==> src/rtl/seg_scan_display_pkg.sv <==
// Shared constants and types for the multiplexed 7-segment scan driver.
// Segment constants are {CA..CG}, active-low.
package seg_scan_display_pkg;

    localparam logic [4:0] BLANK_CODE = 5'h1F;

    localparam logic [6:0] SEG_0     = 7'h01;
    localparam logic [6:0] SEG_1     = 7'h4F;
    localparam logic [6:0] SEG_2     = 7'h12;
    localparam logic [6:0] SEG_3     = 7'h06;
    localparam logic [6:0] SEG_4     = 7'h4C;
    localparam logic [6:0] SEG_5     = 7'h24;
    localparam logic [6:0] SEG_6     = 7'h20;
    localparam logic [6:0] SEG_7     = 7'h0F;
    localparam logic [6:0] SEG_8     = 7'h00;
    localparam logic [6:0] SEG_9     = 7'h04;
    localparam logic [6:0] SEG_A     = 7'h08;
    localparam logic [6:0] SEG_B     = 7'h60;
    localparam logic [6:0] SEG_C     = 7'h31;
    localparam logic [6:0] SEG_D     = 7'h42;
    localparam logic [6:0] SEG_E     = 7'h30;
    localparam logic [6:0] SEG_F     = 7'h38;
    localparam logic [6:0] SEG_BLANK = 7'h7F;

    localparam logic MODE_SHIFT = 1'b0;
    localparam logic MODE_ADDR  = 1'b1;

    typedef enum logic {
        StIdle   = 1'b0,
        StCommit = 1'b1
    } in_state_e;

    function automatic logic [4:0] nibble_code(input logic [3:0] nibble);
        return {1'b0, nibble};
    endfunction

endpackage

==> src/rtl/seg_scan_display_seg7_decode.sv <==
// Combinational decode of a 5-bit {blank,hex} digit code to active-low segments.
// Codes 5'h10..5'h1F all render blank.
module seg_scan_display_seg7_decode
    import seg_scan_display_pkg::*;
(
    input  logic [4:0] code_i,
    output logic [6:0] seg_o
);

    always_comb begin
        seg_o = SEG_BLANK;
        case (code_i)
            5'h00:   seg_o = SEG_0;
            5'h01:   seg_o = SEG_1;
            5'h02:   seg_o = SEG_2;
            5'h03:   seg_o = SEG_3;
            5'h04:   seg_o = SEG_4;
            5'h05:   seg_o = SEG_5;
            5'h06:   seg_o = SEG_6;
            5'h07:   seg_o = SEG_7;
            5'h08:   seg_o = SEG_8;
            5'h09:   seg_o = SEG_9;
            5'h0A:   seg_o = SEG_A;
            5'h0B:   seg_o = SEG_B;
            5'h0C:   seg_o = SEG_C;
            5'h0D:   seg_o = SEG_D;
            5'h0E:   seg_o = SEG_E;
            5'h0F:   seg_o = SEG_F;
            default: seg_o = SEG_BLANK;
        endcase
    end

endmodule

==> src/rtl/seg_scan_display.sv <==
// Multiplexed 7-segment driver: byte handshake into a digit buffer (shift or addressed
// write), time-multiplexed scan with per-digit decimal point and blink.
module seg_scan_display
    import seg_scan_display_pkg::*;
#(
    parameter int unsigned N_DIGITS    = 8,
    parameter int unsigned REFRESH_CNT = 200000,
    parameter int unsigned BLINK_CNT   = 25,
    localparam int unsigned AW = (N_DIGITS > 2) ? $clog2(N_DIGITS / 2) : 1,
    localparam int unsigned IW = $clog2(N_DIGITS),
    localparam int unsigned RW = $clog2(REFRESH_CNT),
    localparam int unsigned BW = (BLINK_CNT > 1) ? $clog2(BLINK_CNT) : 1
) (
    input  logic                clk,
    input  logic                rst,
    input  logic [7:0]          data_i,
    input  logic                valid_i,
    output logic                ready_o,
    input  logic                mode_i,
    input  logic [AW-1:0]       wr_addr_i,
    input  logic                clear_i,
    input  logic [N_DIGITS-1:0] dp_mask_i,
    input  logic [N_DIGITS-1:0] blink_mask_i,
    output logic [7:0]          byte_cnt_o,
    output logic [N_DIGITS-1:0] led_en_o,
    output logic [7:0]          led_cx_o
);

    in_state_e     state_q;
    logic          ready_q;
    logic [7:0]    data_q;
    logic          mode_q;
    logic [AW-1:0] addr_q;
    logic [7:0]    byte_cnt_q;
    logic [4:0]    buf_q  [N_DIGITS];
    logic [4:0]    buf_wr [N_DIGITS];

    logic [RW-1:0]       ref_q, ref_d;
    logic [IW-1:0]       idx_q, idx_d;
    logic [BW-1:0]       blink_q, blink_d;
    logic                phase_q, phase_d;
    logic [N_DIGITS-1:0] led_en_q, led_en_d;
    logic [7:0]          led_cx_q, led_cx_d;
    logic [4:0]          scan_code;
    logic [6:0]          scan_seg;

    // clear must win over a same-cycle offer, so it gates ready combinationally.
    assign ready_o    = ready_q & ~clear_i;
    assign byte_cnt_o = byte_cnt_q;
    assign led_en_o   = led_en_q;
    assign led_cx_o   = led_cx_q;

    always_comb begin
        for (int i = 0; i < int'(N_DIGITS); i++) begin
            buf_wr[i] = buf_q[i];
        end
        if (mode_q == MODE_SHIFT) begin
            for (int i = 2; i < int'(N_DIGITS); i++) begin
                buf_wr[i] = buf_q[i-2];
            end
            buf_wr[1] = nibble_code(data_q[7:4]);
            buf_wr[0] = nibble_code(data_q[3:0]);
        end else begin
            // Out-of-range pair addresses match no k and leave the buffer untouched.
            for (int unsigned k = 0; k < N_DIGITS / 2; k++) begin
                if (32'(addr_q) == k) begin
                    buf_wr[2*k+1] = nibble_code(data_q[7:4]);
                    buf_wr[2*k]   = nibble_code(data_q[3:0]);
                end
            end
        end
    end

    always_ff @(posedge clk or posedge rst) begin
        if (rst) begin
            state_q    <= StIdle;
            ready_q    <= 1'b1;
            data_q     <= 8'h00;
            mode_q     <= MODE_SHIFT;
            addr_q     <= '0;
            byte_cnt_q <= 8'h00;
            for (int i = 0; i < int'(N_DIGITS); i++) begin
                buf_q[i] <= BLANK_CODE;
            end
        end else if (clear_i) begin
            state_q    <= StIdle;
            ready_q    <= 1'b1;
            byte_cnt_q <= 8'h00;
            for (int i = 0; i < int'(N_DIGITS); i++) begin
                buf_q[i] <= BLANK_CODE;
            end
        end else begin
            unique case (state_q)
                StIdle: begin
                    if (valid_i) begin
                        data_q  <= data_i;
                        mode_q  <= mode_i;
                        addr_q  <= wr_addr_i;
                        ready_q <= 1'b0;
                        state_q <= StCommit;
                    end
                end
                StCommit: begin
                    for (int i = 0; i < int'(N_DIGITS); i++) begin
                        buf_q[i] <= buf_wr[i];
                    end
                    if (byte_cnt_q != 8'hFF) begin
                        byte_cnt_q <= byte_cnt_q + 8'h01;
                    end
                    ready_q <= 1'b1;
                    state_q <= StIdle;
                end
            endcase
        end
    end

    always_comb begin
        ref_d   = ref_q + RW'(1);
        idx_d   = idx_q;
        blink_d = blink_q;
        phase_d = phase_q;
        if (ref_q == RW'(REFRESH_CNT - 1)) begin
            ref_d = '0;
            if (idx_q == IW'(N_DIGITS - 1)) begin
                idx_d = '0;
                if (blink_q == BW'(BLINK_CNT - 1)) begin
                    blink_d = '0;
                    phase_d = ~phase_q;
                end else begin
                    blink_d = blink_q + BW'(1);
                end
            end else begin
                idx_d = idx_q + IW'(1);
            end
        end
    end

    assign scan_code = buf_q[idx_q];

    seg_scan_display_seg7_decode u_seg7_decode (
        .code_i (scan_code),
        .seg_o  (scan_seg)
    );

    always_comb begin
        led_en_d = ~(N_DIGITS'(1) << idx_q);
        if (blink_mask_i[idx_q] && !phase_q) begin
            led_cx_d = 8'hFF;
        end else begin
            led_cx_d = {scan_seg, ~dp_mask_i[idx_q]};
        end
    end

    always_ff @(posedge clk or posedge rst) begin
        if (rst) begin
            ref_q    <= '0;
            idx_q    <= '0;
            blink_q  <= '0;
            phase_q  <= 1'b1;
            led_en_q <= '1;
            led_cx_q <= 8'hFF;
        end else begin
            ref_q    <= ref_d;
            idx_q    <= idx_d;
            blink_q  <= blink_d;
            phase_q  <= phase_d;
            led_en_q <= led_en_d;
            led_cx_q <= led_cx_d;
        end
    end

endmodule

==> config.mk <==
export PLATFORM = asap7
export DESIGN_NAME = seg_scan_display
export DESIGN_NICKNAME = d
export VERILOG_FILES = /design/src/rtl/seg_scan_display_pkg.sv /design/src/rtl/seg_scan_display_seg7_decode.sv /design/src/rtl/seg_scan_display.sv
export SDC_FILE = /design/constraint.sdc
export NUM_CORES = 1
export LEC_CHECK = 0
export CELL_PAD_IN_SITES_DETAIL_PLACEMENT = 1
export CELL_PAD_IN_SITES_GLOBAL_PLACEMENT = 2
export CORE_MARGIN = 1
export CORE_UTILIZATION = 39
export CORNER = WC
export CTS_CLUSTER_DIAMETER = 20
export DETAILED_ROUTE_END_ITERATION = 8
export DONT_BUFFER_PORTS = 1
export HOLD_SLACK_MARGIN = 10.0
export PLACE_DENSITY = 0.8
export SLEW_MARGIN = 20
export SYNTH_ARGS = -nofsm -noshare
export SYNTH_HDL_FRONTEND = slang
export SYNTH_SLANG_ARGS = --single-unit
==> constraint.sdc <==
# times in ps, capacitances in fF
create_clock -name clk -period 780 [get_ports clk]
set_input_delay 117 -clock clk [delete_from_list [all_inputs] [get_ports clk]]
set_output_delay 117 -clock clk [all_outputs]
set_load 1 [all_outputs]
-- Word level (Yosys, flattened, before mapping)
Memories as Yosys holds them, arrays and structs flattened.
Index checks and enable logic that the tools add are counted.
W data, S select, Z words.
- $add $sub $neg: 4
- bitwise operators: 7
- eq/ne operators: 12
- muxes and demuxes: 28
- shift operators: 1
- order comparisons: 2
- reduce and logical (&&, ||, !) cells: 13
- operator list (cell ; count):
    $mux W40 ; 3
    $mux W10 ; 4
    $mux W8 ; 4
    $add A18 B1 Y18 const B ; 1
    $eq A18 B18 Y1 const B ; 1
    $mux W18 ; 1
    $bmux W5 S3 ; 1
    $mux W5 ; 3
    $ne A3 B2 Y1 const B ; 4
    $reduce_and A2 Y1 ; 6
    $add A8 B1 Y8 const B ; 1
    $ne A8 B8 Y1 const B ; 1
    $not A8 Y8 ; 1
    $shl A1 B3 Y8 const A ; 1
    $mux W7 ; 1
    $bmux W1 S3 ; 2
    $mux W1 ; 6
    $reduce_and A3 Y1 ; 2
    $add A5 B1 Y5 const B ; 1
    $eq A5 B5 Y1 const B ; 1
    $eq A2 B2 Y1 const B ; 2
    $ge A4 B4 Y1 const B ; 1
    $lt A3 B4 Y1 const B ; 1
    $not A1 Y1 ; 4
    12 further kinds ; 14
- input bits: 31
- output and inout bits: 25
- bits in registers: 104
- memories: 1
- memory bits (read-only): 112
- logic and storage cells: 88
- memories (name ; words ; bits a word ; read ports ; clocked after Yosys merged registers in ; wr ports ; line ; text):
    (no name shown) ; 16 ; 7 ; 1 ; 0 ; 0 ; seg_scan_display_seg7_decode.sv:12 ; case (code_i)

-- Depth between registers and ports, before layout
Gate-level depths: netlist of the first run.
An unclocked memory read counts as a cell.
- word-level depth: 7
- depth in mapped cells: 9
- depth with buffers taken out: 7

-- Hierarchy
Synthesis of the first run repeated with hierarchy kept, for this count alone.
- cell total of the unflattened synthesis: 526
- area total of the unflattened synthesis: 77.959 sq um
- modules (own cells, without submodules) (module ; area an instance (sq um) ; cells each ; seq. area each (sq um) ; times used):
    seg_scan_display ; 74.066 ; 487 ; 37.908 ; 1
    seg_scan_display_seg7_decode ; 3.893 ; 39 ; 0.000 ; 1

-- Least setup slack after synthesis of the first run
No wires, ideal clock.
- path type: register to register
- start point: register ref_q[0]
- end point: register ref_q[17]
- cell stages (with the launch flop): 8
- buffers on the path: 0
- clock period less this slack: 633.1 ps
- data required time: 746.6 ps
- setup time: 33.4 ps
- arrival: 599.7 ps
- setup slack: 146.9 ps
- cells stage by stage: DFFASRHQNx1 OR5x2 OR4x2 OR4x2 OR5x2 OR3x1 XOR2x2 AND2x4
- cells in the longest elaborated chain, start to end: 2
- elaborated cells between the ends (all ways): 3
- classes of those cells: 1 x add/sub; 1 x eq/ne; 1 x mux
- RTL lines (item ; line ; text):
    start: declaration ; seg_scan_display.sv:38 ; logic [RW-1:0] ref_q, ref_d;
    start signal: assignment ; seg_scan_display.sv:163 ; ref_q <= ref_d;
    $add A18 B1 Y18 or $eq A18 B18 Y1 (tied branches) ; seg_scan_display.sv:118, seg_scan_display.sv:122 ;
    $mux W18 * ; seg_scan_display.sv:122 ; if (ref_q == RW'(REFRESH_CNT - 1)) begin
    named net ref_d[17] ; seg_scan_display.sv:38 ;
Mark *: on every way through the listed nets, which the timed path passes. The rest lies on a longest branch.
A chain may end at the register's enable or synchronous reset.

-- Final worst setup path of the first run
Same ends and word-level chain as after synthesis.

==> metrics.txt, run 1 <==
# TYPE chip_impl_metric gauge
chip_impl_info{name="run_status",value="finished clean"} 1
chip_impl_metric{name="routed_wirelength",unit="um"} 1459
chip_impl_metric{name="area_delta_synth_final",unit="%"} 11.50
chip_impl_metric{name="crit_buf_inv",unit=""} 0
chip_impl_metric{name="vdd_ir_drop_max",unit="V"} 0.001176
chip_impl_metric{name="final_net_count",unit=""} 647
chip_impl_metric{name="via_count",unit=""} 5023
chip_impl_metric{name="crit_path_max_fanout",unit=""} 5
chip_impl_metric{name="worstSkewPairLatency",unit="ps"} 97
chip_impl_metric{name="antenna_cells_inserted",unit=""} 0
chip_impl_metric{name="drive_gt1_share",unit="%"} 20.65
chip_impl_metric{name="total_number_of_yosys_warnings",unit=""} 1
chip_impl_metric{name="die_w",unit="um"} 16.02
chip_impl_metric{name="crit_required",unit="ps"} 849
chip_impl_metric{name="floorplan.initialDensity",unit="%"} 39.81
chip_impl_metric{name="comb_power_share",unit="%"} 22.1
chip_impl_info{name="critPathSlowestCell",value="DFFASRHQNx1_ASAP7_75t_R"} 1
chip_impl_metric{name="cts_sinks",unit=""} 100
chip_impl_metric{name="fmax",unit="MHz"} 1512
chip_impl_metric{name="netlist_instances",unit=""} 517
chip_impl_info{name="post-synth-top-count-cell",value="DFFASRHQNx1_ASAP7_75t_R"} 1
chip_impl_metric{name="pwr-share-clk",unit="%"} 27.2
chip_impl_metric{name="first_iter_violations",unit=""} 122
chip_impl_metric{name="cts_made_buffers",unit=""} 9
chip_impl_metric{name="worst_setup_hold_path_clk_slew",unit="ps"} 45
chip_impl_metric{name="global_route_wire_length_before_repair",unit="um"} 2437
chip_impl_metric{name="max_cap_viol_count",unit=""} 0
chip_impl_metric{name="power.share.switching",unit="%"} 33.32
chip_impl_metric{name="timing.critical_path.slowest_cell_delay",unit="ps"} 126
chip_impl_metric{name="drtAntennaViolNets",unit=""} 0
chip_impl_metric{name="placementRows",unit=""} 51
chip_impl_metric{name="post-dp-hpwl",unit="um"} 1075
chip_impl_metric{name="multi_input_comb_area",unit="um2"} 34.63
chip_impl_metric{name="timing_hold_violations_final",unit=""} 0
chip_impl_metric{name="power.density",unit="nW/um2"} 2587
chip_impl_metric{name="yosysSeqAreaShare",unit="%"} 49.44
chip_impl_metric{name="clockBufferDepth",unit=""} 2
chip_impl_metric{name="sequential_cell_area",unit="um2"} 37.91
chip_impl_info{name="synth_top_cells_by_count",value="DFFASRHQNx1_ASAP7_75t_R (100), AND3x1_ASAP7_75t_R (56), AO21x1_ASAP7_75t_R (56)"} 1
chip_impl_metric{name="fin_worst_hold_slack",unit="ps"} 21.12
chip_impl_info{name="crit_path_start_kind",value="flip-flop"} 1
chip_impl_metric{name="regToRegSetupSlack",unit="ps"} 119
chip_impl_info{name="timing.critical_path.cells",value="OR5x2 > OR4x2 > OR4x2 > OR5x2 > OR3x1 > XOR2x2 > AND2x4"} 1
chip_impl_info{name="rsz0062_at_grt",value="no"} 1
chip_impl_metric{name="fin_tns_setup",unit="ps"} 0
chip_impl_info{name="path_class",value="reg -> reg"} 1
chip_impl_metric{name="grt_start_max_net_pins",unit=""} 63
chip_impl_metric{name="netlist.area_leader.share",unit="%"} 49.44
chip_impl_metric{name="syn_avg_cell_area",unit="um2"} 0.1483
chip_impl_metric{name="m3_wirelength",unit="um"} 698
chip_impl_info{name="clock_tree_from_tritoncts",value="done"} 1
chip_impl_info{name="cp-startpoint",value="ref_q[0]"} 1
chip_impl_info{name="hold_path_startpoint",value="mode_i"} 1
chip_impl_metric{name="synth_async_sr_flop_share",unit="%"} 100.0
chip_impl_metric{name="final_period_minus_worst_setup_slack",unit="ps"} 661.5
chip_impl_metric{name="placeableCoreArea",unit="um2"} 192.6
chip_impl_metric{name="power.share.sequential",unit="%"} 50.7
chip_impl_metric{name="m4_length",unit="um"} 100
chip_impl_info{name="cp_top_family",value="simple AND/OR/NAND/NOR gates"} 1
chip_impl_metric{name="ctsHtreeMaxLevel",unit=""} 3
chip_impl_metric{name="yosys_register_bits",unit=""} 100
chip_impl_metric{name="final.period_utilization",unit="%"} 84.80
chip_impl_metric{name="detailedRoute.firstPassIterationCount",unit=""} 4
chip_impl_metric{name="fin_worst_skew",unit="ps"} 7.989
chip_impl_metric{name="netlist_area_before_placement",unit="um2"} 76.68
chip_impl_metric{name="cp.arrival",unit="ps"} 731
chip_impl_metric{name="tightest_slew",unit="ps"} 229.3
chip_impl_info{name="topRoutingLayerUsed",value="M5"} 1
chip_impl_info{name="synth_area_leaders",value="DFFASRHQNx1_ASAP7_75t_R (49%), AND3x1_ASAP7_75t_R (6.4%), AO21x1_ASAP7_75t_R (6.4%)"} 1
chip_impl_metric{name="die_h",unit="um"} 16.02
chip_impl_info{name="critical_path.endpoint_type",value="flip-flop"} 1
chip_impl_metric{name="power.net_switching",unit="uW"} 73.70
chip_impl_metric{name="p_int",unit="uW"} 146.7
chip_impl_metric{name="fillcell_total",unit=""} 1203
chip_impl_metric{name="synth_cell_type_count",unit=""} 29
chip_impl_metric{name="fin_ws",unit="ps"} 118.5
chip_impl_metric{name="max_slew_margin",unit="%"} 28.35
chip_impl_metric{name="num_io_pins",unit=""} 56
chip_impl_metric{name="detail_route.drc_violations",unit=""} 0
chip_impl_metric{name="via_per_inst",unit=""} 6.957
chip_impl_metric{name="drt-wirelength-per-cell",unit="um"} 2.021
chip_impl_metric{name="total_leakage_power",unit="nW"} 806.7
chip_impl_metric{name="wirelength_m2",unit="um"} 637
chip_impl_info{name="synth_top_flop_cell",value="DFFASRHQNx1_ASAP7_75t_R"} 1
chip_impl_info{name="worst_r2r_startpoint",value="ref_q[0]"} 1
chip_impl_metric{name="gpl.final_weighted_congestion",unit=""} 0.5550
chip_impl_info{name="min_path_type",value="in -> reg"} 1
chip_impl_metric{name="area_enclosed_by_the_die_boundary",unit="um2"} 256.7
chip_impl_metric{name="post-route-util",unit="%"} 44.39
chip_impl_metric{name="global_route.usage.total",unit="%"} 7.145
chip_impl_metric{name="post_cts.repair.setup_buffers",unit=""} 0
chip_impl_metric{name="number_of_buffer_cells_added_on_primary_ports",unit=""} 0
chip_impl_metric{name="final-setup-viol-count",unit=""} 0
chip_impl_metric{name="placement.setup.worst_slack",unit="ps"} 128.0
chip_impl_metric{name="first_global_vias",unit=""} 4775
chip_impl_metric{name="slew_viol_final",unit=""} 0
chip_impl_metric{name="global_route.overflow_total",unit=""} 0
chip_impl_info{name="cts_root_buf",value="BUFx4_ASAP7_75t_R"} 1
chip_impl_info{name="synth_largest_area_cell",value="DFFASRHQNx1_ASAP7_75t_R"} 1
## cell usage in the layout, fill, tap and decap left out, types with 2 or more instances in the layout
cell	n
BUFx2_ASAP7_75t_R	10
AO21x1_ASAP7_75t_R	56
OAI21x1_ASAP7_75t_R	9
DFFASRHQNx1_ASAP7_75t_R	100
OR5x2_ASAP7_75t_R	2
XOR2x2_ASAP7_75t_R	12
AOI221x1_ASAP7_75t_R	4
OR2x2_ASAP7_75t_R	4
NOR2x1_ASAP7_75t_R	4
AOI211x1_ASAP7_75t_R	2
OR4x2_ASAP7_75t_R	2
BUFx4_ASAP7_75t_R	9
INVx3_ASAP7_75t_R	3
TIEHIx1_ASAP7_75t_R	100
AND4x1_ASAP7_75t_R	3
INVx1_ASAP7_75t_R	50
AOI21x1_ASAP7_75t_R	39
OA21x2_ASAP7_75t_R	15
AO32x1_ASAP7_75t_R	2
XNOR2x2_ASAP7_75t_R	6
AND3x1_ASAP7_75t_R	56
OA211x2_ASAP7_75t_R	15
AND2x2_ASAP7_75t_R	38
AO221x1_ASAP7_75t_R	8
NAND2x1_ASAP7_75t_R	26
OR4x1_ASAP7_75t_R	6
OR3x1_ASAP7_75t_R	26
## layer usage
| metal | GRT usage (%) | vias to the layer above |
|---|---|---|
| M2 | 17.51 | 2906 |
| M7 | 0 | - |
| M5 | 1.554 | 0 |
| M6 | 0 | 0 |
| M1 | - | 1882 |
| M4 | 2.223 | 23 |
| M3 | 13.72 | 212 |
## stage by stage
step	instance area, um2	power [mW]	std cells
floorplan	81.02	0.1574	616
global placement	82.71	0.1621	699
detailed placement	82.71	0.1629	699
CTS	84.51	0.2220	716
global route	85.50	0.2302	722
finish	85.50	0.2212	722
## area by class of cell
cell class | count | area share [%]
tie | 100 | 5.116
tap | 102 | 3.479
timing repair buffer | 14 | 1.893
inverter | 52 | 2.746
clock buffer | 10 | 1.160
clock inverter | 5 | 0.7674
sequential | 100 | 44.34
multi-input combinational | 339 | 40.50
## worst reg2reg max path, stage by stage, from the launching register on
cell	delay [ps]
DFFASRHQNx1_ASAP7_75t_R	126
OR5x2_ASAP7_75t_R	99
OR4x2_ASAP7_75t_R	86
OR4x2_ASAP7_75t_R	87
OR5x2_ASAP7_75t_R	99
OR3x1_ASAP7_75t_R	56
XOR2x2_ASAP7_75t_R	54
AND2x4_ASAP7_75t_R	26
## logic make-up after synthesis
kind of cell | count (synthesis) | synth area share (%)
AOI/OAI and AO/OA | 150 | 21.32
xor gates and xnor gates | 18 | 3.765
and+or+nand+nor | 170 | 19.91
adders and majority gates | 1 | 0.1711
DFF | 100 | 49.44
buffers and inverters | 77 | 5.343
other | 1 | 0.05705
## repair_timing
action / 4_1_cts / 5_1_grt
resized for setup: 0 / 0
endpoints found under the hold margin: 2 / 19
hold buffers: 2 / 2
## power by group through the flow
stage | sequential [mW] | clock [mW] | combinational, mW
6_report | 0.112 | 0.0601 | 0.0489
5_1_grt | 0.113 | 0.0651 | 0.0520
4_1_cts | 0.112 | 0.0619 | 0.0478
3_5_place_dp | 0.115 | 0 | 0.0475
3_3_place_gp | 0.115 | 0 | 0.0469
2_1_floorplan | 0.114 | 0 | 0.0438
## registers in the layout (all words and copies together) (netlist names)
signal,flops
data_q,8
led_en_o,8
ref_q,18
idx_q,3
addr_q,2
byte_cnt_o,8
buf_q,36
state_q,1
led_cx_o,8
blink_q,5
phase_q,1
ready_q,1
mode_q,1
## final timing paths
path | endpoint | depth (start not counted)
setup / recovery | ref_q[17] | 7
hold / removal | mode_q | 1
setup reg to reg | ref_q[17] | 7
hold reg to reg | buf_q[2] | 1
max in group asynchronous | ready_q | 3
min in group asynchronous | buf_q[13] | 2
No activity file was read; power rests on OpenSTA's default activity.
==> inputs of run 2 (changes only) <==
--- a/config.mk
+++ b/config.mk
@@ -5,10 +5,11 @@
 export SDC_FILE = /design/constraint.sdc
 export NUM_CORES = 1
 export LEC_CHECK = 0
+export ABC_AREA = 1
 export CELL_PAD_IN_SITES_DETAIL_PLACEMENT = 1
 export CELL_PAD_IN_SITES_GLOBAL_PLACEMENT = 2
 export CORE_MARGIN = 1
-export CORE_UTILIZATION = 39
+export CORE_UTILIZATION = 40
 export CORNER = WC
 export CTS_CLUSTER_DIAMETER = 20
 export DETAILED_ROUTE_END_ITERATION = 8
==> constraint.sdc (replaced) <==
# times in ps, capacitances in fF
create_clock -name clk -period 680 [get_ports clk]
set_input_delay 102 -clock clk [delete_from_list [all_inputs] [get_ports clk]]
set_output_delay 102 -clock clk [all_outputs]
set_load 1 [all_outputs]
==> metrics.txt, run 2 <==
# TYPE chip_impl_metric gauge
chip_impl_info{name="run_status",value="finished clean"} 1
chip_impl_metric{name="sequential_cell_area",unit="um2"} 37.91
chip_impl_metric{name="post_cts_hold_buffer_count",unit=""} 15
chip_impl_metric{name="drive_gt1_share",unit="%"} 13.78
chip_impl_info{name="most-common-layout-cells",value="DFFASRHQNx1_ASAP7_75t_R (100), TIEHIx1_ASAP7_75t_R (100), INVx1_ASAP7_75t_R (97), NOR2x1_ASAP7_75t_R (94), AO21x1_ASAP7_75t_R (79)"} 1
chip_impl_metric{name="synth_cell_type_count",unit=""} 31
chip_impl_info{name="clock_tree_from_tritoncts",value="done"} 1
chip_impl_metric{name="placementRows",unit=""} 54
chip_impl_metric{name="die_h",unit="um"} 16.72
chip_impl_metric{name="detailedRoute.firstPassIterationCount",unit=""} 4
chip_impl_metric{name="detail_route.drc_violations",unit=""} 0
chip_impl_metric{name="global_route.overflow_total",unit=""} 0
chip_impl_metric{name="ctsHtreeMaxLevel",unit=""} 3
chip_impl_info{name="synth_largest_area_cell",value="DFFASRHQNx1_ASAP7_75t_R"} 1
chip_impl_metric{name="fin_ws",unit="ps"} 134.6
chip_impl_metric{name="worst_setup_hold_path_clk_slew",unit="ps"} 45
chip_impl_metric{name="fillcell_total",unit=""} 1403
chip_impl_info{name="synth_top_cells_by_count",value="DFFASRHQNx1_ASAP7_75t_R (100), INVx1_ASAP7_75t_R (98), NOR2x1_ASAP7_75t_R (94)"} 1
chip_impl_metric{name="num_io_pins",unit=""} 56
chip_impl_metric{name="post_layout_total_power",unit="uW"} 297.3
chip_impl_metric{name="crit_path_max_fanout",unit=""} 25
chip_impl_metric{name="timing_hold_violations_final",unit=""} 0
chip_impl_metric{name="wirelength_m2",unit="um"} 708
chip_impl_metric{name="fmax",unit="MHz"} 1833
chip_impl_metric{name="worstSkewPairLatency",unit="ps"} 98
chip_impl_metric{name="total_number_of_yosys_warnings",unit=""} 1
chip_impl_metric{name="final_period_minus_worst_setup_slack",unit="ps"} 545.4
chip_impl_metric{name="m4_length",unit="um"} 98
chip_impl_metric{name="cts_repair_resize_count",unit=""} 0
chip_impl_info{name="cts_root_buf",value="BUFx4_ASAP7_75t_R"} 1
chip_impl_metric{name="final.period_utilization",unit="%"} 80.21
chip_impl_metric{name="syn_avg_cell_area",unit="um2"} 0.1349
chip_impl_metric{name="synth_compound_gate_area_share",unit="%"} 23.31
chip_impl_metric{name="power.density",unit="nW/um2"} 3089
chip_impl_info{name="worst_path_most_repeated_cell",value="NAND2x1_ASAP7_75t_R"} 1
chip_impl_metric{name="synth_fa_ha_area_share",unit="%"} 0
chip_impl_metric{name="tightest_slew",unit="ps"} 228.2
chip_impl_info{name="crit_path_start_kind",value="flip-flop"} 1
chip_impl_metric{name="p_int",unit="uW"} 186.5
chip_impl_metric{name="die_w",unit="um"} 16.72
chip_impl_metric{name="global_route.usage.total",unit="%"} 7.449
chip_impl_info{name="min_path_type",value="in -> reg"} 1
chip_impl_metric{name="post-route-util",unit="%"} 44.95
chip_impl_metric{name="number_of_buffer_cells_added_on_primary_ports",unit=""} 0
chip_impl_metric{name="timing.critical_path.slowest_cell_delay",unit="ps"} 161
chip_impl_metric{name="area_delta_synth_final",unit="%"} 11.13
chip_impl_metric{name="power.share.sequential",unit="%"} 46.7
chip_impl_info{name="critPathSlowestCell",value="DFFASRHQNx1_ASAP7_75t_R"} 1
chip_impl_metric{name="power.net_switching",unit="uW"} 110.0
chip_impl_metric{name="synth_async_sr_flop_share",unit="%"} 100.0
chip_impl_metric{name="netlist_instances",unit=""} 642
chip_impl_metric{name="max_cap_viol_count",unit=""} 0
chip_impl_metric{name="first_iter_violations",unit=""} 130
chip_impl_metric{name="multi_input_comb_area",unit="um2"} 41.57
chip_impl_metric{name="post_synth_and_or_nand_nor_area_fraction",unit="%"} 22.08
chip_impl_metric{name="final_net_count",unit=""} 788
chip_impl_metric{name="comb_power_share",unit="%"} 28.0
chip_impl_metric{name="placeableCoreArea",unit="um2"} 214.2
chip_impl_metric{name="routed_wirelength",unit="um"} 1648
chip_impl_metric{name="first_global_vias",unit=""} 5546
chip_impl_info{name="synth_comb_area_leader",value="compound AO/OA/AOI/OAI gates"} 1
chip_impl_metric{name="cts_made_buffers",unit=""} 9
chip_impl_metric{name="max_slew_margin",unit="%"} 28.69
chip_impl_metric{name="final-setup-viol-count",unit=""} 0
chip_impl_metric{name="via_count",unit=""} 5627
chip_impl_info{name="path_class",value="reg -> reg"} 1
chip_impl_metric{name="cp.arrival",unit="ps"} 616
chip_impl_metric{name="post_cts.repair.setup_buffers",unit=""} 0
chip_impl_info{name="rsz0062_at_grt",value="no"} 1
chip_impl_metric{name="cts_sinks",unit=""} 100
chip_impl_metric{name="global_route_wire_length_before_repair",unit="um"} 2754
chip_impl_metric{name="placement.setup.worst_slack",unit="ps"} 139.3
chip_impl_metric{name="antenna_cells_inserted",unit=""} 0
chip_impl_metric{name="netlist_area_before_placement",unit="um2"} 86.62
chip_impl_info{name="largest_register",value="buf_q"} 1
chip_impl_metric{name="largest_register_ffs",unit=""} 36
chip_impl_metric{name="via_per_inst",unit=""} 6.468
chip_impl_metric{name="vdd_ir_drop_max",unit="V"} 0.0009321
chip_impl_info{name="reg_top3",value="buf_q (36), ref_q (18)"} 1
chip_impl_metric{name="floorplan.initialDensity",unit="%"} 40.45
chip_impl_metric{name="clockBufferDepth",unit=""} 2
chip_impl_metric{name="yosys_register_bits",unit=""} 100
chip_impl_metric{name="worst-r2r-cell-count",unit=""} 10
chip_impl_info{name="timing.critical_path.cells",value="BUFx6f > NOR2x1 > INVx1 > AOI21x1 > OAI21x1 > NAND2x1 > NAND2x1 > AND2x2 > NAND2x1 > NAND2x2"} 1
chip_impl_metric{name="total_leakage_power",unit="nW"} 873.8
chip_impl_metric{name="power.share.switching",unit="%"} 36.99
chip_impl_metric{name="synth-xor-area-share",unit="%"} 2.592
chip_impl_metric{name="fin_worst_skew",unit="ps"} 7.771
chip_impl_metric{name="grt_start_max_net_pins",unit=""} 64
chip_impl_metric{name="drtAntennaViolNets",unit=""} 0
chip_impl_metric{name="post-dp-hpwl",unit="um"} 1218
chip_impl_metric{name="drt-wirelength-per-cell",unit="um"} 1.894
chip_impl_metric{name="yosysSeqAreaShare",unit="%"} 43.76
chip_impl_metric{name="slew_viol_final",unit=""} 0
chip_impl_metric{name="pwr-share-clk",unit="%"} 25.3
chip_impl_metric{name="gpl.final_weighted_congestion",unit=""} 0.5672
chip_impl_info{name="synth_area_leaders",value="DFFASRHQNx1_ASAP7_75t_R (44%), NOR2x1_ASAP7_75t_R (9.5%), AO21x1_ASAP7_75t_R (8.0%)"} 1
chip_impl_metric{name="worstHoldPathCells",unit=""} 2
chip_impl_metric{name="crit_required",unit="ps"} 751
chip_impl_metric{name="m3_wirelength",unit="um"} 817
chip_impl_info{name="post-synth-top-count-cell",value="DFFASRHQNx1_ASAP7_75t_R"} 1
chip_impl_info{name="critical_path.endpoint_type",value="flip-flop"} 1
chip_impl_metric{name="fin_tns_setup",unit="ps"} 0
chip_impl_info{name="synth_top_flop_cell",value="DFFASRHQNx1_ASAP7_75t_R"} 1
chip_impl_metric{name="netlist.area_leader.share",unit="%"} 43.76
chip_impl_metric{name="area_enclosed_by_the_die_boundary",unit="um2"} 279.4
[run 2: worst max-delay path, delay by kind of cell, from the launching register on]
family                 cells  cell delay, ps
AND/OR/NAND/NOR            6             197
flip-flops                 1             161
buffers and inverters      2             100
AO/OA/AOI/OAI              2              47
[run 2: final timing paths]
| kind | startpoint | endpoint | slack (ps) |
|---|---|---|---|
| min reg2reg | buf_q[31] | buf_q[31] | 83 |
| min | clear_i | byte_cnt_o[3] | 22 |
| max in group asynchronous | rst | buf_q[39] | 415 |
| max | idx_q[0] | led_cx_o[6] | 135 |
| min in group asynchronous | rst | byte_cnt_o[0] | 40 |
| max reg2reg | idx_q[0] | led_cx_o[6] | 135 |
[run 2: per-layer routing]
| metal | part of all wire [%] | track usage, % |
|---|---|---|
| M2 | 43 | 17.99 |
| M3 | 50 | 15.10 |
| M4 | 5.9 | 1.619 |
| M5 | 1.5 | 1.591 |
| M6 | 0 | 0 |
| M7 | 0 | 0 |
[run 2: cells by family after synthesis]
kind of cell    after synthesis
compound gates              191
xor+xnor                     14
simple gates                207
buf+inv                     129
flops                       100
other cells                   1
[run 2: final cells by class]
| class | count | share of cell area, % |
|---|---|---|
| clock buffers | 12 | 1.318 |
| clock inverters | 4 | 0.6059 |
| inverters | 105 | 4.953 |
| multi-input cells | 412 | 43.18 |
| flip-flops and latches | 100 | 39.38 |
| well taps | 108 | 3.272 |
| tie cells | 100 | 4.544 |
| repair buffers | 29 | 2.742 |
[run 2: metrics by stage]
stage	instance area (um2)	hold slack, ps	cells
detailed placement	93.31	84.10	839
global placement	92.52	81.68	833
floorplan	90.96	79.32	741
finish	96.26	21.94	870
CTS	96.26	19.57	870
global route	96.26	16.77	870
[run 2: power by group through the flow]
stage                     registers [mW]  clock network, mW  logic, mW
after floorplan                    0.140                  0     0.0733
after global placement             0.142                  0     0.0792
after detailed placement           0.142                  0     0.0821
after CTS                          0.139             0.0775     0.0837
after global routing               0.140             0.0812     0.0889
final                              0.139             0.0753     0.0831
==> inputs of run 3 (changes only) <==
--- a/config.mk
+++ b/config.mk
@@ -9,13 +9,13 @@
 export CELL_PAD_IN_SITES_DETAIL_PLACEMENT = 1
 export CELL_PAD_IN_SITES_GLOBAL_PLACEMENT = 2
 export CORE_MARGIN = 1
-export CORE_UTILIZATION = 40
+export CORE_UTILIZATION = 39
 export CORNER = WC
 export CTS_CLUSTER_DIAMETER = 20
 export DETAILED_ROUTE_END_ITERATION = 8
 export DONT_BUFFER_PORTS = 1
 export HOLD_SLACK_MARGIN = 10.0
-export PLACE_DENSITY = 0.8
+export PLACE_DENSITY = 0.82
 export SLEW_MARGIN = 20
 export SYNTH_ARGS = -nofsm -noshare
 export SYNTH_HDL_FRONTEND = slang
==> constraint.sdc (replaced) <==
# times in ps, capacitances in fF
create_clock -name clk -period 440 [get_ports clk]
set_input_delay 66 -clock clk [delete_from_list [all_inputs] [get_ports clk]]
set_output_delay 66 -clock clk [all_outputs]
set_load 1 [all_outputs]
==> metrics.txt, run 3 (same netlist as run 2, synthesis figures left out) <==
# TYPE chip_impl_metric gauge
chip_impl_info{name="cp-startpoint",value="idx_q[0]"} 1
chip_impl_metric{name="fin_tns_setup",unit="ps"} -1.910
chip_impl_metric{name="cts_sinks",unit=""} 100
chip_impl_info{name="path_class",value="reg -> reg"} 1
chip_impl_metric{name="worst-r2r-cell-count",unit=""} 10
chip_impl_info{name="rsz0062_at_grt",value="yes"} 1
chip_impl_metric{name="max_slew_margin",unit="%"} 50.68
chip_impl_metric{name="clockBufferDepth",unit=""} 2
chip_impl_metric{name="die_h",unit="um"} 16.90
chip_impl_info{name="worstHoldEndpoint",value="data_q[3]"} 1
chip_impl_metric{name="worst_setup_hold_path_clk_slew",unit="ps"} 45
chip_impl_metric{name="largest_register_ffs",unit=""} 36
chip_impl_info{name="critical_path.endpoint_type",value="flip-flop"} 1
chip_impl_metric{name="ctsHtreeMaxLevel",unit=""} 3
chip_impl_metric{name="max_cap_viol_count",unit=""} 0
chip_impl_metric{name="fin_worst_skew",unit="ps"} 8.133
chip_impl_info{name="clock_tree_from_tritoncts",value="done"} 1
chip_impl_info{name="most-common-layout-cells",value="DFFASRHQNx1_ASAP7_75t_R (100), TIEHIx1_ASAP7_75t_R (100), INVx1_ASAP7_75t_R (95), NOR2x1_ASAP7_75t_R (89), AO21x1_ASAP7_75t_R (79)"} 1
chip_impl_metric{name="grt_start_max_net_pins",unit=""} 37
chip_impl_metric{name="num_io_pins",unit=""} 56
chip_impl_metric{name="first_global_vias",unit=""} 5624
chip_impl_info{name="run_status",value="finished with violations"} 1
chip_impl_metric{name="place_inst",unit=""} 865
chip_impl_metric{name="final_net_count",unit=""} 844
chip_impl_metric{name="regToRegSetupSlack",unit="ps"} -2
chip_impl_metric{name="timing.critical_path.slowest_cell_delay",unit="ps"} 114
chip_impl_info{name="cts_root_buf",value="BUFx4_ASAP7_75t_R"} 1
chip_impl_metric{name="global_route.usage.total",unit="%"} 7.691
chip_impl_metric{name="tightest_slew",unit="ps"} 157.8
chip_impl_metric{name="gpl.final_weighted_congestion",unit=""} 0.5237
chip_impl_info{name="largest_register",value="buf_q"} 1
chip_impl_metric{name="wirelength_m2",unit="um"} 733
chip_impl_metric{name="sequential_cell_area",unit="um2"} 37.91
chip_impl_metric{name="fmax",unit="MHz"} 2263
chip_impl_metric{name="final_period_minus_worst_setup_slack",unit="ps"} 441.9
chip_impl_info{name="hold_path_startpoint",value="data_i[3]"} 1
chip_impl_metric{name="antenna_cells_inserted",unit=""} 0
chip_impl_metric{name="total_leakage_power",unit="nW"} 1001
chip_impl_metric{name="drtAntennaViolNets",unit=""} 0
chip_impl_info{name="critPathSlowestCell",value="DFFASRHQNx1_ASAP7_75t_R"} 1
chip_impl_metric{name="area_delta_synth_final",unit="%"} 17.40
chip_impl_metric{name="crit_buf_inv",unit=""} 3
chip_impl_metric{name="timing_hold_violations_final",unit=""} 0
chip_impl_info{name="worst_r2r_startpoint",value="idx_q[0]"} 1
chip_impl_metric{name="detailedRoute.firstPassIterationCount",unit=""} 4
chip_impl_metric{name="drive_gt1_share",unit="%"} 21.52
chip_impl_metric{name="number_of_buffer_cells_added_on_primary_ports",unit=""} 0
chip_impl_metric{name="fin_ws",unit="ps"} -1.910
chip_impl_metric{name="routed_wirelength",unit="um"} 1739
chip_impl_metric{name="drt-wirelength-per-cell",unit="um"} 1.878
chip_impl_metric{name="power.density",unit="nW/um2"} 4718
chip_impl_info{name="crit_path_start_kind",value="flip-flop"} 1
chip_impl_metric{name="post_layout_nonfiller_instances",unit=""} 926
chip_impl_metric{name="die_w",unit="um"} 16.90
chip_impl_metric{name="fillcell_total",unit=""} 1419
chip_impl_info{name="reg_top3",value="buf_q (36), ref_q (18)"} 1
chip_impl_metric{name="placeableCoreArea",unit="um2"} 216.5
chip_impl_metric{name="vdd_ir_drop_max",unit="V"} 0.001543
chip_impl_info{name="timing.critical_path.cells",value="BUFx3 > INVx5 > NAND2x1 > AOI21x1 > OAI21x1 > NAND2x2 > NAND2x1 > INVx1 > AOI21x1 > OAI21x1"} 1
chip_impl_metric{name="slew_viol_final",unit=""} 0
chip_impl_info{name="cp_top_family",value="flip-flops"} 1
chip_impl_metric{name="multi_input_comb_area",unit="um2"} 42.34
chip_impl_metric{name="floorplan.initialDensity",unit="%"} 40.01
chip_impl_metric{name="area_enclosed_by_the_die_boundary",unit="um2"} 285.7
chip_impl_metric{name="first_iter_violations",unit=""} 114
chip_impl_metric{name="cp.arrival",unit="ps"} 510
chip_impl_metric{name="global_route_wire_length_before_repair",unit="um"} 2851
chip_impl_metric{name="placementRows",unit=""} 54
chip_impl_info{name="min_path_type",value="in -> reg"} 1
chip_impl_metric{name="global_route.overflow_total",unit=""} 0
chip_impl_metric{name="final.period_utilization",unit="%"} 100.4
chip_impl_metric{name="m4_length",unit="um"} 119
chip_impl_metric{name="detail_route.drc_violations",unit=""} 0
chip_impl_metric{name="worstHoldPathCells",unit=""} 3
chip_impl_metric{name="cts_made_buffers",unit=""} 9
chip_impl_metric{name="crit_path_max_fanout",unit=""} 8
chip_impl_metric{name="via_per_inst",unit=""} 6.307
chip_impl_info{name="critical_path.reg2reg.endpoint",value="led_cx_o[7]"} 1
chip_impl_metric{name="post-dp-hpwl",unit="um"} 1278
chip_impl_metric{name="m3_wirelength",unit="um"} 853
chip_impl_metric{name="crit_required",unit="ps"} 508
chip_impl_metric{name="final-setup-viol-count",unit=""} 1
chip_impl_metric{name="worstSkewPairLatency",unit="ps"} 99
chip_impl_metric{name="via_count",unit=""} 5840
chip_impl_info{name="violations",value="negative setup slack"} 1
-- run 3: cell types whose count changed in the layout (fill, tap and decap cells not counted), sizes merged --
cell,delta
INV,-1
BUF,+57
-- run 3: worst max-delay path by stage --
stage	to	slack, ps	cells past startpoint
after floorplan	led_cx_o[2]	0.5	10
after global placement	led_cx_o[6]	-7	10
after detailed placement	led_cx_o[2]	-15	10
after CTS	led_cx_o[2]	2	10
after global routing	led_cx_o[2]	-18	10
final	led_cx_o[7]	-2	10
-- run 3: per-stage QoR --
step / total power, mW / hold WS [ps] / area, um2 / utilization, % / setup WS, ps
6_report: 0.4798 / 17.34 / 101.7 / 46.97 / -1.910
5_1_grt: 0.4993 / 9.750 / 101.7 / 46.97 / -18.20
4_1_cts: 0.4812 / 11.68 / 101.2 / 46.72 / 2.068
3_5_place_dp: 0.3498 / 59.33 / 95.43 / 44.07 / -15.45
3_3_place_gp: 0.3474 / 58.90 / 95.43 / 44.07 / -6.715
2_1_floorplan: 0.3306 / 58.52 / 91.21 / - / 0.5230
-- run 3: per-layer routing --
layer	vias up	GRT usage (%)	share of wire, %
M3	226	15.30	49
M6	0	0	0
M5	0	1.843	1.8
M4	26	1.808	6.8
M2	3302	18.61	42
M7	-	0	0
M1	2286	-	-
-- run 3: tightest hold or removal path: stages --
cell                delay [ps]
BUFx2_ASAP7_75t_R           23
AO21x1_ASAP7_75t_R          30
BUFx2_ASAP7_75t_R           27
-- run 3: layout make-up --
| class | instances | area share, % |
|---|---|---|
| multi-input cells | 412 | 41.63 |
| flip-flops and latches | 100 | 37.28 |
| repair buffers | 85 | 6.925 |
| inverters | 105 | 4.746 |
| tie cells | 100 | 4.301 |
| well taps | 108 | 3.097 |
| clock buffers | 13 | 1.491 |
| clock inverters | 3 | 0.5305 |
-- run 3: timing repair --
action                                  4_1_cts  5_1_grt
endpoints found under the setup margin       12       15
hold buffers                                 33        2
setup buffers                                 5        5
gates resized for setup                      16        6
pin swaps                                     6        3
cloned                                        1        0
hold endpoints to repair                     58        2
-- run 3: report_power, final --
group / switching [mW] / total [mW] / internal [mW] / leakage (nW)
registers: 0.0226 / 0.215 / 0.192 / 238
logic: 0.0803 / 0.140 / 0.0591 / 731
clock network: 0.0721 / 0.125 / 0.0526 / 31.5
